### src/rtl/vend_ctrl.sv
// Vending-machine controller: coin credit, item selection with per-slot stock,
// change/refund, inactivity timeout and restocking. All outputs are registered.
module vend_ctrl #(
    parameter int unsigned N_ITEMS    = 8,
    parameter int unsigned SEL_W      = 3,
    parameter int unsigned MONEY_W    = 8,
    parameter int unsigned PRICE_STEP = 2,
    parameter int unsigned STOCK_W    = 4,
    parameter int unsigned STOCK_INIT = 4,
    parameter int unsigned TIMEOUT    = 100
) (
    input  logic               clk,
    input  logic               rst,
    input  logic               coin_valid,
    input  logic [MONEY_W-1:0] coin_value,
    input  logic               sel_valid,
    input  logic [SEL_W-1:0]   sel,
    input  logic               cancel,
    input  logic               restock_valid,
    input  logic [SEL_W-1:0]   restock_item,
    output logic               vend_valid,
    output logic [SEL_W-1:0]   vend_item,
    output logic               change_valid,
    output logic [MONEY_W-1:0] change,
    output logic [MONEY_W-1:0] credit,
    output logic [N_ITEMS-1:0] available,
    output logic               coin_reject,
    output logic               err_valid,
    output logic [1:0]         err_code
);

    typedef enum logic [1:0] {StIdle, StCollect, StDispense, StRefund} state_e;

    localparam int unsigned TimerW = $clog2(TIMEOUT + 1);
    localparam logic [1:0] ErrNoCredit = 2'd0;
    localparam logic [1:0] ErrInvalid  = 2'd1;
    localparam logic [1:0] ErrSoldOut  = 2'd2;
    localparam logic [1:0] ErrInsuff   = 2'd3;
    localparam logic [STOCK_W-1:0] StockMax = '1;

    state_e state_q, state_d;
    logic [TimerW-1:0]  timer_q, timer_d;
    logic [MONEY_W-1:0] credit_q, credit_d;
    logic [SEL_W-1:0]   sel_q, sel_d;
    logic [STOCK_W-1:0] stock_q [N_ITEMS];
    logic [STOCK_W-1:0] stock_d [N_ITEMS];
    logic [N_ITEMS-1:0] avail_q, avail_d;
    logic               vend_valid_q, vend_valid_d, change_valid_q, change_valid_d;
    logic [SEL_W-1:0]   vend_item_q, vend_item_d;
    logic [MONEY_W-1:0] change_q, change_d;
    logic               coin_reject_q, coin_reject_d, err_valid_q, err_valid_d;
    logic [1:0]         err_code_q, err_code_d;

    function automatic logic [MONEY_W-1:0] price_of(input logic [SEL_W-1:0] idx);
        return MONEY_W'((32'(idx) + 32'd1) * PRICE_STEP);
    endfunction

    logic               sel_in_range, sel_ok, timed_out;
    logic [SEL_W-1:0]   sel_idx;
    logic [MONEY_W:0]   coin_sum;

    assign sel_in_range = 32'(sel) < N_ITEMS;
    // Out-of-range selections read slot 0; the INVALID check wins before stock is used.
    assign sel_idx   = sel_in_range ? sel : '0;
    assign sel_ok    = sel_in_range && (stock_q[sel_idx] != '0) && (credit_q >= price_of(sel_idx));
    assign coin_sum  = {1'b0, credit_q} + {1'b0, coin_value};
    assign timed_out = timer_q == TimerW'(TIMEOUT - 1);

    always_ff @(posedge clk) begin
        if (rst) begin
            state_q <= StIdle;
        end else begin
            state_q <= state_d;
        end
    end

    always_comb begin
        state_d = state_q;
        unique case (state_q)
            StIdle:    if (coin_valid) state_d = StCollect;
            StCollect: begin
                if (cancel)                      state_d = StRefund;
                else if (coin_valid)             state_d = StCollect;
                else if (sel_valid)              state_d = sel_ok ? StDispense : StCollect;
                else if (timed_out)              state_d = StRefund;
            end
            StDispense, StRefund: state_d = StIdle;
            default:   state_d = StIdle;
        endcase
    end

    always_comb begin
        timer_d        = timer_q;
        credit_d       = credit_q;
        sel_d          = sel_q;
        vend_valid_d   = 1'b0;
        vend_item_d    = vend_item_q;
        change_valid_d = 1'b0;
        change_d       = change_q;
        coin_reject_d  = 1'b0;
        err_valid_d    = 1'b0;
        err_code_d     = err_code_q;
        unique case (state_q)
            StIdle: begin
                timer_d = '0;
                if (coin_valid) begin
                    credit_d = coin_value;
                end else if (sel_valid) begin
                    err_valid_d = 1'b1;
                    err_code_d  = ErrNoCredit;
                end
            end
            StCollect: begin
                if (cancel) begin
                    coin_reject_d = coin_valid;
                end else if (coin_valid) begin
                    timer_d = '0;
                    if (coin_sum[MONEY_W]) coin_reject_d = 1'b1;
                    else                   credit_d = coin_sum[MONEY_W-1:0];
                end else if (sel_valid) begin
                    timer_d = '0;
                    if (!sel_in_range) begin
                        err_valid_d = 1'b1;
                        err_code_d  = ErrInvalid;
                    end else if (stock_q[sel_idx] == '0) begin
                        err_valid_d = 1'b1;
                        err_code_d  = ErrSoldOut;
                    end else if (credit_q < price_of(sel_idx)) begin
                        err_valid_d = 1'b1;
                        err_code_d  = ErrInsuff;
                    end else begin
                        sel_d = sel;
                    end
                end else begin
                    timer_d = timer_q + TimerW'(1);
                end
            end
            StDispense: begin
                vend_valid_d   = 1'b1;
                vend_item_d    = sel_q;
                change_valid_d = 1'b1;
                change_d       = credit_q - price_of(sel_q);
                credit_d       = '0;
                coin_reject_d  = coin_valid;
            end
            StRefund: begin
                change_valid_d = 1'b1;
                change_d       = credit_q;
                credit_d       = '0;
                coin_reject_d  = coin_valid;
            end
            default: ;
        endcase
    end

    // A restock and a dispense on the same slot cancel out, even at saturation.
    always_comb begin
        for (int unsigned i = 0; i < N_ITEMS; i++) begin
            logic dec, inc;
            dec = (state_q == StDispense) && (sel_q == SEL_W'(i));
            inc = restock_valid && (restock_item == SEL_W'(i));
            stock_d[i] = stock_q[i];
            if (dec && !inc)                             stock_d[i] = stock_q[i] - 1'b1;
            else if (inc && !dec && stock_q[i] != StockMax) stock_d[i] = stock_q[i] + 1'b1;
            avail_d[i] = stock_d[i] != '0;
        end
    end

    always_ff @(posedge clk) begin
        if (rst) begin
            timer_q        <= '0;
            credit_q       <= '0;
            sel_q          <= '0;
            avail_q        <= {N_ITEMS{STOCK_INIT != 0}};
            vend_valid_q   <= 1'b0;
            vend_item_q    <= '0;
            change_valid_q <= 1'b0;
            change_q       <= '0;
            coin_reject_q  <= 1'b0;
            err_valid_q    <= 1'b0;
            err_code_q     <= '0;
            for (int unsigned i = 0; i < N_ITEMS; i++) stock_q[i] <= STOCK_W'(STOCK_INIT);
        end else begin
            timer_q        <= timer_d;
            credit_q       <= credit_d;
            sel_q          <= sel_d;
            avail_q        <= avail_d;
            vend_valid_q   <= vend_valid_d;
            vend_item_q    <= vend_item_d;
            change_valid_q <= change_valid_d;
            change_q       <= change_d;
            coin_reject_q  <= coin_reject_d;
            err_valid_q    <= err_valid_d;
            err_code_q     <= err_code_d;
            for (int unsigned i = 0; i < N_ITEMS; i++) stock_q[i] <= stock_d[i];
        end
    end

    assign vend_valid   = vend_valid_q;
    assign vend_item    = vend_item_q;
    assign change_valid = change_valid_q;
    assign change       = change_q;
    assign credit       = credit_q;
    assign available    = avail_q;
    assign coin_reject  = coin_reject_q;
    assign err_valid    = err_valid_q;
    assign err_code     = err_code_q;

endmodule

### config.mk
export PLATFORM = asap7
export DESIGN_NAME = vend_ctrl
export DESIGN_NICKNAME = d
export VERILOG_FILES = /design/src/rtl/vend_ctrl.sv
export SDC_FILE = /design/constraint.sdc
export NUM_CORES = 1
export LEC_CHECK = 0
export ABC_AREA = 1
export ABC_CLOCK_PERIOD_IN_PS = 250
export BUFFER_PORTS_ARGS = -buffer_cell BUFx2_ASAP7_75t_R
export CAP_MARGIN = 20
export CORE_MARGIN = 2
export CORE_UTILIZATION = 55
export CORNER = BC
export DETAILED_ROUTE_END_ITERATION = 12
export PLACE_DENSITY = 0.79
export RECOVER_POWER = 25
export SLEW_MARGIN = 20
export SYNTH_ARGS = -nofsm -noshare
export SYNTH_HDL_FRONTEND = slang
export SYNTH_SLANG_ARGS = --single-unit
### constraint.sdc
# times in ps, capacitances in fF
create_clock -name clk -period 250 [get_ports clk]
set_clock_uncertainty 15 [all_clocks]
set_input_delay 25 -clock clk [delete_from_list [all_inputs] [get_ports clk]]
set_output_delay 25 -clock clk [all_outputs]
set_load 2 [all_outputs]
==> results by stage, run 1 <==
Outcome:
- The run finished with clean final reports.

Drt:
- The post-route DRC violation count is 0.
- The pre-antenna-repair detailed-routing pass consisted of 5 iterations.
- The final wirelength is 1460 um.
- The detailed router placed 5,533 vias in this run.
- The post-route antenna net violation count is 0.
- Dividing the detail-routed wire length by the instance count gives 1.69 um.
- Dividing the detail-routed via count by the number of cells gives 6.40.
- The initial detailed-routing violation count is 116.

Setup path:
- The maximum fanout encountered on the critical timing path is 4.
- The startpoint identified for the worst register-to-register timing path is credit[0]$_SDFFE_PP0P_.
- STA classifies the critical path startpoint as a register.
- The path depth of the worst reg2reg path is 12.
- The critical path arrival is 271 ps.
- The critical path is of the reg -> reg type.
- The critical path required time is 276 ps.
- The worst reg-to-reg setup slack is 5 ps.
- The sort of element at the end of the critical path is a register.
- The capture point of the worst reg-to-reg path is credit[5]$_SDFFE_PP0P_.

Final layout:
- From synthesis to final layout, the design area changed by 15.8%.
- After filler insertion, the fill cell instance count of the layout stands at 705.
- At the end of the flow, the number of nets in the layout was 797.
- The total inserted antenna cells is 0.
- Of the cells placed in the final design, the portion with a size suffix greater than 1 is 34.8%.
- Measured on the finished design, the core utilization comes to 65.8%.
- Once layout is complete, the cells apart from fillers number 864.

Synth:
- The yosys synthesis warning count is 1.
- The mapped cell area is 78.4 um2.
- The average instance area after synthesis is 0.117 um2.
- The commonest cells after synthesis are 113 x INVx1_ASAP7_75t_R, 86 x NOR2x1_ASAP7_75t_R, 77 x DFFHQNx1_ASAP7_75t_R, 76 x NAND2x1_ASAP7_75t_R, 52 x OAI21x1_ASAP7_75t_R.
- The share of the Yosys chip area taken by registers is 28.6%.
- The netlist uses 40 different library cells.
- In the synthesized netlist the dominant register cell turns out to be DFFHQNx1_ASAP7_75t_R.
- DFFHQNx1_ASAP7_75t_R takes more of the synthesized area than any other cell.
- By area the synthesized netlist is led by DFFHQNx1_ASAP7_75t_R 29%, NOR2x1_ASAP7_75t_R 9.6%, NAND2x1_ASAP7_75t_R 8.5%.
- In this run, synthesis produced a sequential element count of 77.
- The proportion of netlist area held by the largest area contributor is 28.6%.
- The synthesized instance count is 668.
- Synthesis produced a netlist with a net count of 692.
- The most common cell in the netlist is INVx1_ASAP7_75t_R.
- For this run, asynchronously set or reset flops after synthesis account for 0%.

Timing:
- The number of failing hold endpoints at the final stage is 0.
- The count of final max-slew check failures is 0.
- The worst path needs 245 ps of the cycle, external delays included.
- Static timing analysis puts the maximum clock frequency at 4090 MHz.
- The final critical path takes up 97.9% of the cycle.
- The tightest slew margin relative to the limit is 71.7%.
- The total setup violations reported at the end of the flow is 0.
- At the pin with the least slew margin, the transition time is 90.6 ps.

Global route:
- The first global-routing pass estimated 2460 um of wire.
- The via count of the first global-routing pass is 5,481.
- Entering global routing, the biggest net connects 34 pins.
- The total overflow left after global routing is 0.
- Global routing used 7.42% of the available tracks across all layers.

Floorplanning:
- The die width is 15.9 um.
- In this run the count of I/O pins placed on the die edge is 53.
- The initial core utilization is 56.9%.
- The die area is 254 um2.
- The row count is 43.
- The standard cell core area is 138 um2.
- The floorplan step set the die height to 15.9 um.

Clock network:
- The clock sink total is 77.
- The clock latency on the worst-skew pair is 49 ps.
- Counting along the longest clock path gives a buffer depth of 2.
- The number of buffers created by CTS is 9.
- The TritonCTS clock tree is built.
- The root buffer cell chosen for the clock tree is BUFx4_ASAP7_75t_R.
- The clock slew at the register clock pins of the worst setup and hold paths is 19 ps.
- The number of levels the H-tree was split into is 3.

Placement:
- The congestion estimate from routability-driven global placement came to 0.567.
- The port buffer count is 52.
- The post-DP HPWL is 1160 um.
- Including well taps, the total number of placed cells is 821.

Worst hold path:
- The worst hold path depth is 4.
- The startpoint identified for the worst hold timing path is sel[0].
- The hold path endpoint is sel_q[0]$_SDFFE_PP0P_.
- The path class of the lowest-slack min-delay path is in -> reg.

Power:
- For this design the static power due to leakage is 60.2 nW.
- The net switching power of the design is 0.505 mW.
- IR analysis of the VDD net gives a maximum drop of 5.20 mV.
- In this run switching power makes up 33.0% of total power.
- The ratio of total power to cell area is 16,900 nW/um2.
- The internal power is 1.03 mW.
- The clock group share of total power is 27.5%.
- The sequential share of power is 36.5%.
- The share of power burned in combinational logic is 36.1%.

Flow run:
- The reported max-cap violation count is 0.
layer usage:
metal	routed length, um	vias up	global-route usage (%)
M1	-	2297	-
M2	526	2954	15.1
M3	769	240	16.1
M4	129	42	2.82
M5	35	0	1.74
M6	0	0	0
M7	0	-	0
cell type report:
type	instances	area (um2)	area share, %
clock buffer	16	2.41	2.65
inverter	122	5.77	6.36
multi-input combinational	453	48.9	53.9
sequential	77	22.5	24.8
tap	86	2.51	2.76
timing repair buffer	110	8.69	9.57
how the worst max path moves through the flow:
stage | start | end | slack [ps] | cells after the start
5_1_grt | credit[0]$_SDFFE_PP0P_ | credit[5]$_SDFFE_PP0P_ | -2 | 12
2_1_floorplan | credit[0]$_SDFFE_PP0P_ | credit[6]$_SDFFE_PP0P_ | -10 | 12
3_5_place_dp | credit[2]$_SDFFE_PP0P_ | credit[7]$_SDFFE_PP0P_ | 3 | 11
6_report | credit[0]$_SDFFE_PP0P_ | credit[5]$_SDFFE_PP0P_ | 5 | 12
3_3_place_gp | credit[2]$_SDFFE_PP0P_ | credit[7]$_SDFFE_PP0P_ | 5 | 11
4_1_cts | credit[2]$_SDFFE_PP0P_ | credit[7]$_SDFFE_PP0P_ | 4 | 11
flip-flops by register name (all words and copies together) (netlist names):
signal        cells
available         8
change            8
change_valid      1
coin_reject       1
credit            8
err_code          2
err_valid         1
sel_q             3
state_q           2
stock_q          32
timer_q           7
vend_item         3
vend_valid        1
metrics by stage:
step	hold WS [ps]	power [mW]	setup TNS, ps	area (um2)	setup slack, ps
floorplan	13.2	1.01	-24.7	78.7	-9.84
global placement	28.0	1.11	0	86.3	5.49
detailed placement	28.3	1.11	0	86.3	3.46
CTS	0.818	1.53	0	90.3	4.16
global route	0.182	1.57	-6.48	90.8	-1.87
finish	2.21	1.53	0	90.8	5.31
power by group through the flow:
stage | Clock (mW) | Sequential [mW] | Combinational, mW
after global routing | 0.439 | 0.560 | 0.576
after global placement | 0 | 0.576 | 0.531
after CTS | 0.426 | 0.558 | 0.544
after floorplan | 0 | 0.570 | 0.441
final | 0.421 | 0.558 | 0.552
after detailed placement | 0 | 0.576 | 0.534
critical path: stages, from the launching register on:
cell and delay [ps]:
DFFHQNx1_ASAP7_75t_R 44, INVx2_ASAP7_75t_R 10, NAND2x1_ASAP7_75t_R 12, OA21x2_ASAP7_75t_R 18, OAI21x1_ASAP7_75t_R 8, INVx1_ASAP7_75t_R 10
FAx1_ASAP7_75t_R 21, NAND2x1_ASAP7_75t_R 19, NAND2x1_ASAP7_75t_R 12, AOI21x1_ASAP7_75t_R 24, BUFx6f_ASAP7_75t_R 20, OAI21x1_ASAP7_75t_R 8
AOI21x1_ASAP7_75t_R 13
cell families (layout without fill, tap and decap cells):
group           count (synthesis)  in the layout  synth area share (%)
compound gates                141            141                  20.5
simple gates                  275            275                  34.0
xor+xnor                       30             30                  6.15
buf+inv                       138            248                  9.20
flops                          77             77                  28.6
fa+ha+maj                       7              7                  1.54
cells in the final DEF, fill, tap and decap left out, types with 10 or more instances in the layout:
cell	count
NOR2x2_ASAP7_75t_R	10
AOI21x1_ASAP7_75t_R	26
NAND2x2_ASAP7_75t_R	12
NAND2x1_ASAP7_75t_R	74
AO21x1_ASAP7_75t_R	15
OA21x2_ASAP7_75t_R	26
NAND3x1_ASAP7_75t_R	10
AND3x1_ASAP7_75t_R	27
BUFx3_ASAP7_75t_R	31
AND2x2_ASAP7_75t_R	38
NOR2x1_ASAP7_75t_R	85
INVx2_ASAP7_75t_R	11
INVx1_ASAP7_75t_R	107
BUFx2_ASAP7_75t_R	78
DFFHQNx1_ASAP7_75t_R	73
OAI21x1_ASAP7_75t_R	52
XOR2x2_ASAP7_75t_R	21
timing repair:
action / CTS / global route
hold buffers: 22 / 1
setup endpoints to repair: 0 / 7
hold endpoints to repair: 21 / 1
setup buffers: 0 / 4
resized for setup: 0 / 1
Note: power is estimated with default switching activity, not from simulation.
==> inputs of run 2 (changes only) <==
==> config.mk (replaced) <==
export PLATFORM = asap7
export DESIGN_NAME = vend_ctrl
export DESIGN_NICKNAME = d
export VERILOG_FILES = /design/src/rtl/vend_ctrl.sv
export SDC_FILE = /design/constraint.sdc
export NUM_CORES = 1
export LEC_CHECK = 0
export ABC_AREA = 1
export ABC_CLOCK_PERIOD_IN_PS = 250
export CAP_MARGIN = 20
export CELL_PAD_IN_SITES_DETAIL_PLACEMENT = 1
export CELL_PAD_IN_SITES_GLOBAL_PLACEMENT = 1
export CORE_MARGIN = 2
export CORE_UTILIZATION = 45
export CORNER = BC
export DETAILED_ROUTE_END_ITERATION = 12
export DONT_BUFFER_PORTS = 1
export PLACE_DENSITY_LB_ADDON = 0.1
export RECOVER_POWER = 25
export SYNTH_ARGS = -nofsm -noshare
export SYNTH_HDL_FRONTEND = slang
export SYNTH_SLANG_ARGS = --single-unit
==> run 2 against run 1 <==
  * Maximum frequency is 0.88% higher
  * Die area is 16% higher
  * Routed wire length is 14% higher
  * Total power is 5.1% lower
  * Worst hold slack better by 0.64 ps
  * Via count is 1.7% lower
  * Flip-flop and latch count stayed put
  * Sequential share of layout area is 0.61 points higher
  * Register-to-register slack better by 2 ps
  * Sequential power hardly changed
  * Critical path type unchanged
  * Critical endpoint unchanged
  * Largest cell class unchanged
  * Highest routed layer unchanged
==> results by stage, run 2 (synthesis gave the netlist of run 1 again) <==
Power:
- The ratio of total power to cell area is 16,400 nW/um2 (-2.7%).
- The worst voltage drop across the vdd grid is 4.82 mV (-7.3%).
- The leakage power summed over all cells is 58.0 nW (-3.6%).

Timing:
- The final critical-path share of the clock period is 97.0% (-0.85 points).
- The top achievable clock speed is 4120 MHz (+0.88%).
- The number of failing hold endpoints at the final stage is 0 (unchanged).
- The final critical-path required period was 243 ps (-2.13 ps).
- The count of final max-slew check failures came to 0 (unchanged).
- The post-route worst hold slack was 2.86 ps (+0.643 ps).
- The total setup violations reported at the end of the flow came to 0 (unchanged).
- The worst-margin pin slew is 128 ps (+36.9 ps).
- The tightest slew margin relative to the limit is 60.1% (-12 points).

Final layout:
- The register containing the most flip-flops in the final layout is stock_q.
- The utilization of the core after routing is 52.1% (-14 points).
- The total inserted antenna cells is 0 (unchanged).
- The total number of nets in the final design is 770 (-3.4%).
- The signed area change from the synthesized netlist to the final layout is 13.0%.
- The area of all placed cells without fillers is 88.6 um2 (-2.4%).
- The flip-flop count of the largest register after layout is 32 (unchanged).
- In the layout the commonest cells are 108 x INVx1_ASAP7_75t_R, 85 x NOR2x1_ASAP7_75t_R, 74 x NAND2x1_ASAP7_75t_R, 73 x DFFHQNx1_ASAP7_75t_R, 52 x OAI21x1_ASAP7_75t_R.
- The share of cells above drive strength 1 was 32.3% (-2.6 points).
- The number of non-filler instances in the completed layout is 846 (-2.1%).
- The leading cell type in the layout, fill and taps excluded is INVx1_ASAP7_75t_R.

Setup path:
- The most critical setup path has its startpoint at credit[0]$_SDFFE_PP0P_.
- The capture point of the worst reg-to-reg path is credit[5]$_SDFFE_PP0P_.
- The worst setup path endpoint is credit[5]$_SDFFE_PP0P_.
- The worst reg-to-reg setup slack is 7 ps (+2 ps).
- The critical path required time is 274 ps (-2 ps).
- The path depth of the worst reg2reg path is 12 (unchanged).
- The critical path arrival is 267 ps (-4 ps).
- The category of the most critical setup path is reg -> reg.
- The maximum fanout encountered on the critical timing path is 4 (unchanged).
- The startpoint identified for the worst register-to-register timing path is credit[0]$_SDFFE_PP0P_.
- The critical path startpoint category is a register.
- STA classifies the critical path endpoint as a register.

Drt:
- The initial detailed-routing violation count is 85 (-27%).
- The per-cell routed wire length was 1.98 um (+17%).
- The total routed wire length on the M2 layer was 655 um (+25%).
- The first-pass iteration count of the detailed router is 3 (-2).
- The amount of wire on M3 after detailed routing was 843 um (+9.6%).
- The number of vias per cell after detailed routing is 6.43 (+0.39%).
- The routed via count is 5,439 (-1.7%).
- The final wirelength is 1670 um (+14%).
- The M4 wire length is 132 um (+2.3%).
- The post-route DRC violation count is 0 (unchanged).
- The post-route antenna net violation count is 0 (unchanged).

Floorplanning:
- The row count is 48 (+12%).
- The die height is 17.2 um (+7.9%).
- The die width came to 17.2 um (+7.9%).
- The count of pins on the block boundary is 53 (unchanged).
- The standard cell core area came to 170 um2 (+23%).
- The initial core utilization is 46.1% (-11 points).
- The die area is 296 um2 (+16%).

Clock network:
- The number of buffers on the longest clock path was 2 (unchanged).
- The number of buffers created by CTS came to 9 (unchanged).
- The clock tree root driver cell is BUFx4_ASAP7_75t_R.
- The clock sink total came to 77 (unchanged).
- The clock latency on the worst-skew pair was 48 ps (about the same).
- The clock slew at the register clock pins of the worst setup and hold paths came to 18 ps (about the same).
- The number of levels the H-tree was split into is 3 (unchanged).
- The TritonCTS clock tree is built.

Global route:
- The global-route track usage on M2 is 14.3% (-0.78 points).
- The pin count of the biggest net entering global routing was 31 (-8.8%).
- The first-pass GRT wire length is 2670 um (+8.7%).
- The residual overflow from global routing is 0 (unchanged).
- The M3 track demand over resource is 14.7% (-1.4 points).
- The global-route M4 utilization is 2.59% (-0.23 points).
- The global-route total usage across every layer came to 6.93% (-0.49 points).
- The routing layer with the top usage in global route is M3.
- The via count of the first global-routing pass is 5,478 (-0.055%).

Placement:
- The placed cell area is 82.6 um2 (-4.3%).
- The final weighted congestion of routability-driven global placement is 0.570 (+0.55%).
- The cell total after placement is 777 (-5.4%).
- The port buffer count is 0 (-100%).
- The post-DP HPWL was 1310 um (+13%).

Worst hold path:
- In this run the worst hold path is classified as in -> reg.

Outcome:
- The flow ran to the end, and the final reports show no timing, DRC or antenna violations.

Flow run:
- The reported max-cap violation count was 0 (unchanged).
==> run 2: cell count changes in the layout (fill, tap and decap cells not counted), sizes merged <==
cell / delta
INV: +2
BUF: -30
==> run 2: final cells by class <==
cell class                      count  area, um2
Inverter                          122       5.77
Multi-Input combinational cell    453       48.9
Clock inverter                      2      0.146
Clock buffer                       13       1.78
Sequential cell                    77       22.5
Tap cell                           96       2.80
Fill cell                        1247       81.4
Timing Repair Buffer               83       6.69
==> run 2: worst min path at each step <==
stage | start | to | slack, ps | cells past startpoint
global route | coin_value[1] | credit[1]$_SDFFE_PP0P_ | 0.9 | 5
CTS | sel[1] | sel_q[1]$_SDFFE_PP0P_ | 1 | 5
floorplan | sel[2] | sel_q[2]$_SDFFE_PP0P_ | 13 | 2
detailed placement | rst | err_code[1]$_SDFFE_PP0P_ | 9 | 1
finish | coin_value[1] | credit[1]$_SDFFE_PP0P_ | 3 | 5
global placement | rst | err_code[1]$_SDFFE_PP0P_ | 9 | 1
==> run 2: power by group <==
group | leakage (nW) | switching, mW | internal [mW]
logic | 44.3 | 0.291 | 0.249
clock network | 1.60 | 0.170 | 0.185
registers | 12.1 | 0.0380 | 0.521
==> run 2: metrics by stage <==
step | total power, mW | setup WS (ps) | TNS [ps]
final | 1.45 | 7.44 | 0
after global routing | 1.50 | -0.0778 | -0.0882
after CTS | 1.45 | 1.59 | 0
after detailed placement | 1.07 | -0.656 | -0.656
after global placement | 1.07 | 4.33 | 0
after floorplan | 1.01 | -9.84 | -24.7
==> run 2: repair_timing <==
item,CTS,global route
resized for setup,0,1
endpoints found under the setup margin,1,11
pin swaps,1,8
setup buffers,0,8
hold endpoints to repair,48,0
hold buffers,46,0
==> run 2: per-layer routing <==
layer | up-vias | part of all wire, %
M7 | - | 0
M6 | 0 | 0
M5 | 0 | 2.5
M4 | 48 | 7.9
M3 | 165 | 50
M2 | 2985 | 39
M1 | 2241 | -
==> run 2: critical path, stage by stage (launching register included) <==
cell and delay, ps:
DFFHQNx1_ASAP7_75t_R 41, INVx1_ASAP7_75t_R 11, NAND2x1_ASAP7_75t_R 15, OA21x2_ASAP7_75t_R 19, OAI21x1_ASAP7_75t_R 8, INVx1_ASAP7_75t_R 11
FAx1_ASAP7_75t_R 19, NAND2x1_ASAP7_75t_R 18, NAND2x1_ASAP7_75t_R 12, AOI21x1_ASAP7_75t_R 21, BUFx3_ASAP7_75t_R 21, OAI21x1_ASAP7_75t_R 9
AOI21x1_ASAP7_75t_R 13
==> inputs of run 3 (changes only) <==
--- a/config.mk
+++ b/config.mk
@@ -6,13 +6,14 @@
 export NUM_CORES = 1
 export LEC_CHECK = 0
 export ABC_AREA = 1
-export ABC_CLOCK_PERIOD_IN_PS = 250
+export ABC_CLOCK_PERIOD_IN_PS = 310
 export CAP_MARGIN = 20
 export CELL_PAD_IN_SITES_DETAIL_PLACEMENT = 1
 export CELL_PAD_IN_SITES_GLOBAL_PLACEMENT = 1
 export CORE_MARGIN = 2
-export CORE_UTILIZATION = 45
+export CORE_UTILIZATION = 54
 export CORNER = BC
+export CTS_CLUSTER_DIAMETER = 40
 export DETAILED_ROUTE_END_ITERATION = 12
 export DONT_BUFFER_PORTS = 1
 export PLACE_DENSITY_LB_ADDON = 0.1
==> constraint.sdc (replaced) <==
# times in ps, capacitances in fF
create_clock -name clk -period 310 [get_ports clk]
set_clock_uncertainty 15 [all_clocks]
set_input_delay 31 -clock clk [delete_from_list [all_inputs] [get_ports clk]]
set_output_delay 31 -clock clk [all_outputs]
set_load 2 [all_outputs]
==> run 3 against run 2 <==
  * Routed wire length decreased by 4.4%
  * Die area shrank 13%
  * Non-clock buffer count is 41 lower
  * Cell count fell by 5.7%
  * Clock power decreased by 10%
  * Via count shrank 3.2%
  * First-iteration DRC count decreased by 29%
  * Global-route usage up 0.68 points
  * Worst hold slack lost 1.3 ps
  * Maximum frequency fell by 18%
  * Utilization rose by 7.4 points
  * Final area down 4.3%
  * Critical path type unchanged
  * Critical endpoint unchanged
  * Highest routed layer unchanged
==> results by stage, run 3 (synthesis gave the netlist of run 1 again) <==
Timing:
- The total setup violations reported at the end of the flow is 0 (unchanged).
- The count of final max-slew check failures is 0 (unchanged).
- The top achievable clock speed is 3360 MHz (-18%).
- The tightest slew margin relative to the limit is 56.5% (-3.6 points).
- The setup TNS is 0 ps (unchanged).
- The number of failing hold endpoints at the final stage is 0 (unchanged).
- Setup repair after global routing left no endpoint under its margin.
- The final critical-path required period was 297 ps (+54.8 ps).
- The worst-margin pin slew came to 139 ps (+11.6 ps).
- The final critical-path share of the clock period was 95.9% (-1.1 points).

Floorplanning:
- The standard cell core area came to 142 um2 (-16%).
- The die height was 16.1 um (-6.7%).
- The die width is 16.1 um (-6.7%).
- The row count was 44 (-8.3%).
- The die area came to 258 um2 (-13%).
- The initial core utilization is 55.1% (+9.0 points).
- The count of pins on the block boundary came to 53 (unchanged).

Drt:
- The post-route antenna net violation count was 0 (unchanged).
- The routed via count was 5,266 (-3.2%).
- The per-cell routed wire length is 2.00 um (+1.4%).
- The number of vias per cell after detailed routing is 6.60 (+2.6%).
- The initial detailed-routing violation count came to 60 (-29%).
- The first-pass iteration count of the detailed router is 4 (+1).
- The final wirelength is 1600 um (-4.4%).
- The post-route DRC violation count is 0 (unchanged).

Clock network:
- The cts-stage hold buffer count is 37 (-20%).
- The post-CTS setup-driven buffer insertion count is 0 (unchanged).
- The number of buffers created by CTS is 9 (unchanged).
- The quantity of gates resized following cts is 0 (unchanged).
- The clock slew at the register clock pins of the worst setup and hold paths is 20 ps (+3 ps).
- The clock latency on the worst-skew pair came to 49 ps (about the same).
- The number of buffers on the longest clock path is 2 (unchanged).
- The clock tree root driver cell is BUFx4_ASAP7_75t_R.
- The number of levels the H-tree was split into is 3 (unchanged).
- TritonCTS built the clock tree.
- The clock sink total came to 77 (unchanged).

Setup path:
- By startpoint and endpoint, the worst setup path is classified as reg -> reg.
- The critical path required time is 336 ps (+62 ps).
- The sort of element at the end of the critical path is a register.
- The critical path arrival is 324 ps (+57 ps).
- The launch point of the worst path is credit[2]$_SDFFE_PP0P_.
- The path depth of the worst reg2reg path is 12 (unchanged).
- The most critical setup path has its endpoint at credit[5]$_SDFFE_PP0P_.
- The worst reg-to-reg setup slack is 13 ps (+5 ps).
- STA classifies the critical path startpoint as a register.
- The beginning of the worst register-to-register path is credit[2]$_SDFFE_PP0P_.
- The maximum fanout encountered on the critical timing path is 8 (+4).
- The capture point of the worst reg-to-reg path is credit[5]$_SDFFE_PP0P_.

Power:
- The sequential share of power is 39.5% (+1.1 points).
- The ratio of total power to cell area is 13,700 nW/um2 (-17%).
- The share of power burned in combinational logic is 33.1% (-4.0 points).
- The net switching power of the design is 0.405 mW (-19%).
- The final total power is 1.16 mW (-20%).
- The switching part of the total came to 35.0% (+0.67 points).
- The worst voltage drop across the vdd grid was 3.36 mV (-30%).
- The clock group share of total power is 27.4% (+3.0 points).
- The leakage power summed over all cells is 54.2 nW (-6.6%).
- The internal power is 0.753 mW (-21%).

Global route:
- The first-pass GRT wire length was 2570 um (-3.9%).
- The pin count of the biggest net entering global routing was 30 (-3.2%).
- The via count of the first global-routing pass is 5,316 (-3.0%).
- The global-route total usage across every layer was 7.61% (+0.68 points).
- The residual overflow from global routing came to 0 (unchanged).

Final layout:
- The leading cell type in the layout, fill and taps excluded is INVx1_ASAP7_75t_R.
- The number of non-filler instances in the completed layout was 798 (-5.7%).
- The fill cell total of the finished layout was 1,106 (-11%).
- Ranked by flip-flop count, first place goes to stock_q.
- Leaving out fill and tap cells, the most frequent cells in the layout are 113 x INVx1_ASAP7_75t_R, 86 x NOR2x1_ASAP7_75t_R, 77 x NAND2x1_ASAP7_75t_R, 77 x DFFHQNx1_ASAP7_75t_R, 52 x OAI21x1_ASAP7_75t_R.
- The signed area change from the synthesized netlist to the final layout is 8.12%.
- The flip-flop count of the largest register after layout is 32 (unchanged).
- The total number of nets in the final design came to 729 (-5.3%).
- The utilization of the core after routing is 59.5% (+7.4 points).
- The total inserted antenna cells came to 0 (unchanged).
- The share of cells above drive strength 1 is 26.6% (-5.6 points).

Placement:
- The final weighted congestion of routability-driven global placement is 0.563 (-1.2%).
- The cell total after placement came to 745 (-4.1%).
- The post-DP HPWL is 1250 um (-4.7%).
- The port buffer count is 0 (unchanged).

Flow run:
- The reported max-cap violation count is 0 (unchanged).

Worst hold path:
- The path class of the lowest-slack min-delay path is in -> reg.

Outcome:
- The flow ran to the end, and the final reports show no timing, DRC or antenna violations.
==> run 3: cell count changes in the layout (fill, tap and decap cells not counted), moves of 3 or more <==
| cell | delta |
|---|---|
| BUFx2_ASAP7_75t_R | -10 |
| BUFx3_ASAP7_75t_R | -31 |
| DFFHQNx1_ASAP7_75t_R | +4 |
| DFFHQNx2_ASAP7_75t_R | -4 |
| INVx1_ASAP7_75t_R | +5 |
| INVx2_ASAP7_75t_R | -3 |
| NAND2x1_ASAP7_75t_R | +3 |
| NAND2x2_ASAP7_75t_R | -3 |
==> run 3: layer usage <==
metal	wire length, um	GRT usage (%)	part of all wire [%]	vias to the layer above
M1	-	-	-	2161
M2	591	14.7	37	2860
M3	841	17.3	53	194
M4	127	2.73	7.9	51
M5	39	1.78	2.4	0
M6	0	0	0	0
M7	0	0	0	-
==> run 3: stage by stage <==
step / setup WS [ps] / area [um2] / hold slack (ps)
4_1_cts: 14.6 / 84.9 / 0.343
6_report: 12.7 / 84.8 / 1.61
3_5_place_dp: 24.2 / 79.9 / 14.7
2_1_floorplan: 28.7 / 78.4 / 19.2
5_1_grt: 2.69 / 84.8 / 1.04
3_3_place_gp: 32.9 / 79.9 / 14.6
==> run 3: critical path: stages, from the launching register on <==
cell and delay (ps):
DFFHQNx1_ASAP7_75t_R 57, INVx1_ASAP7_75t_R 29, NAND2x1_ASAP7_75t_R 26, OAI21x1_ASAP7_75t_R 15, INVx1_ASAP7_75t_R 12, FAx1_ASAP7_75t_R 24
NAND2x1_ASAP7_75t_R 21, NAND2x1_ASAP7_75t_R 12, AOI21x1_ASAP7_75t_R 17, BUFx3_ASAP7_75t_R 23, OAI21x1_ASAP7_75t_R 10, AOI21x1_ASAP7_75t_R 11
BUFx2_ASAP7_75t_R 14
==> run 3: layout make-up <==
| cell class | instances | area (um2) | area share [%] |
|---|---|---|---|
| multi-input cells | 453 | 48.7 | 57.4 |
| flip-flops and latches | 77 | 22.5 | 26.5 |
| inverters | 122 | 5.67 | 6.69 |
| repair buffers | 42 | 3.18 | 3.75 |
| well taps | 88 | 2.57 | 3.03 |
| clock buffers | 11 | 1.79 | 2.11 |
| clock inverters | 5 | 0.437 | 0.516 |
==> run 3: worst min-delay path by stage <==
stage / slack (ps) / cells after the start / end / start
final: 2 / 3 / state_q[0]$_SDFFE_PP0P_ / sel_valid
after global routing: 1 / 3 / state_q[0]$_SDFFE_PP0P_ / sel_valid
after detailed placement: 15 / 1 / err_code[1]$_SDFFE_PP0P_ / rst
after global placement: 15 / 1 / err_code[1]$_SDFFE_PP0P_ / rst
after floorplan: 19 / 2 / sel_q[1]$_SDFFE_PP0P_ / sel[1]
after CTS: 0.3 / 3 / state_q[0]$_SDFFE_PP0P_ / sel_valid
==> run 3: power groups by stage <==
| stage | Combinational (mW) | Clock, mW | Sequential [mW] |
|---|---|---|---|
| 6_report | 0.383 | 0.318 | 0.458 |
| 5_1_grt | 0.400 | 0.332 | 0.460 |
| 4_1_cts | 0.386 | 0.321 | 0.458 |
| 3_5_place_dp | 0.361 | 0 | 0.473 |
| 3_3_place_gp | 0.357 | 0 | 0.472 |
| 2_1_floorplan | 0.354 | 0 | 0.458 |
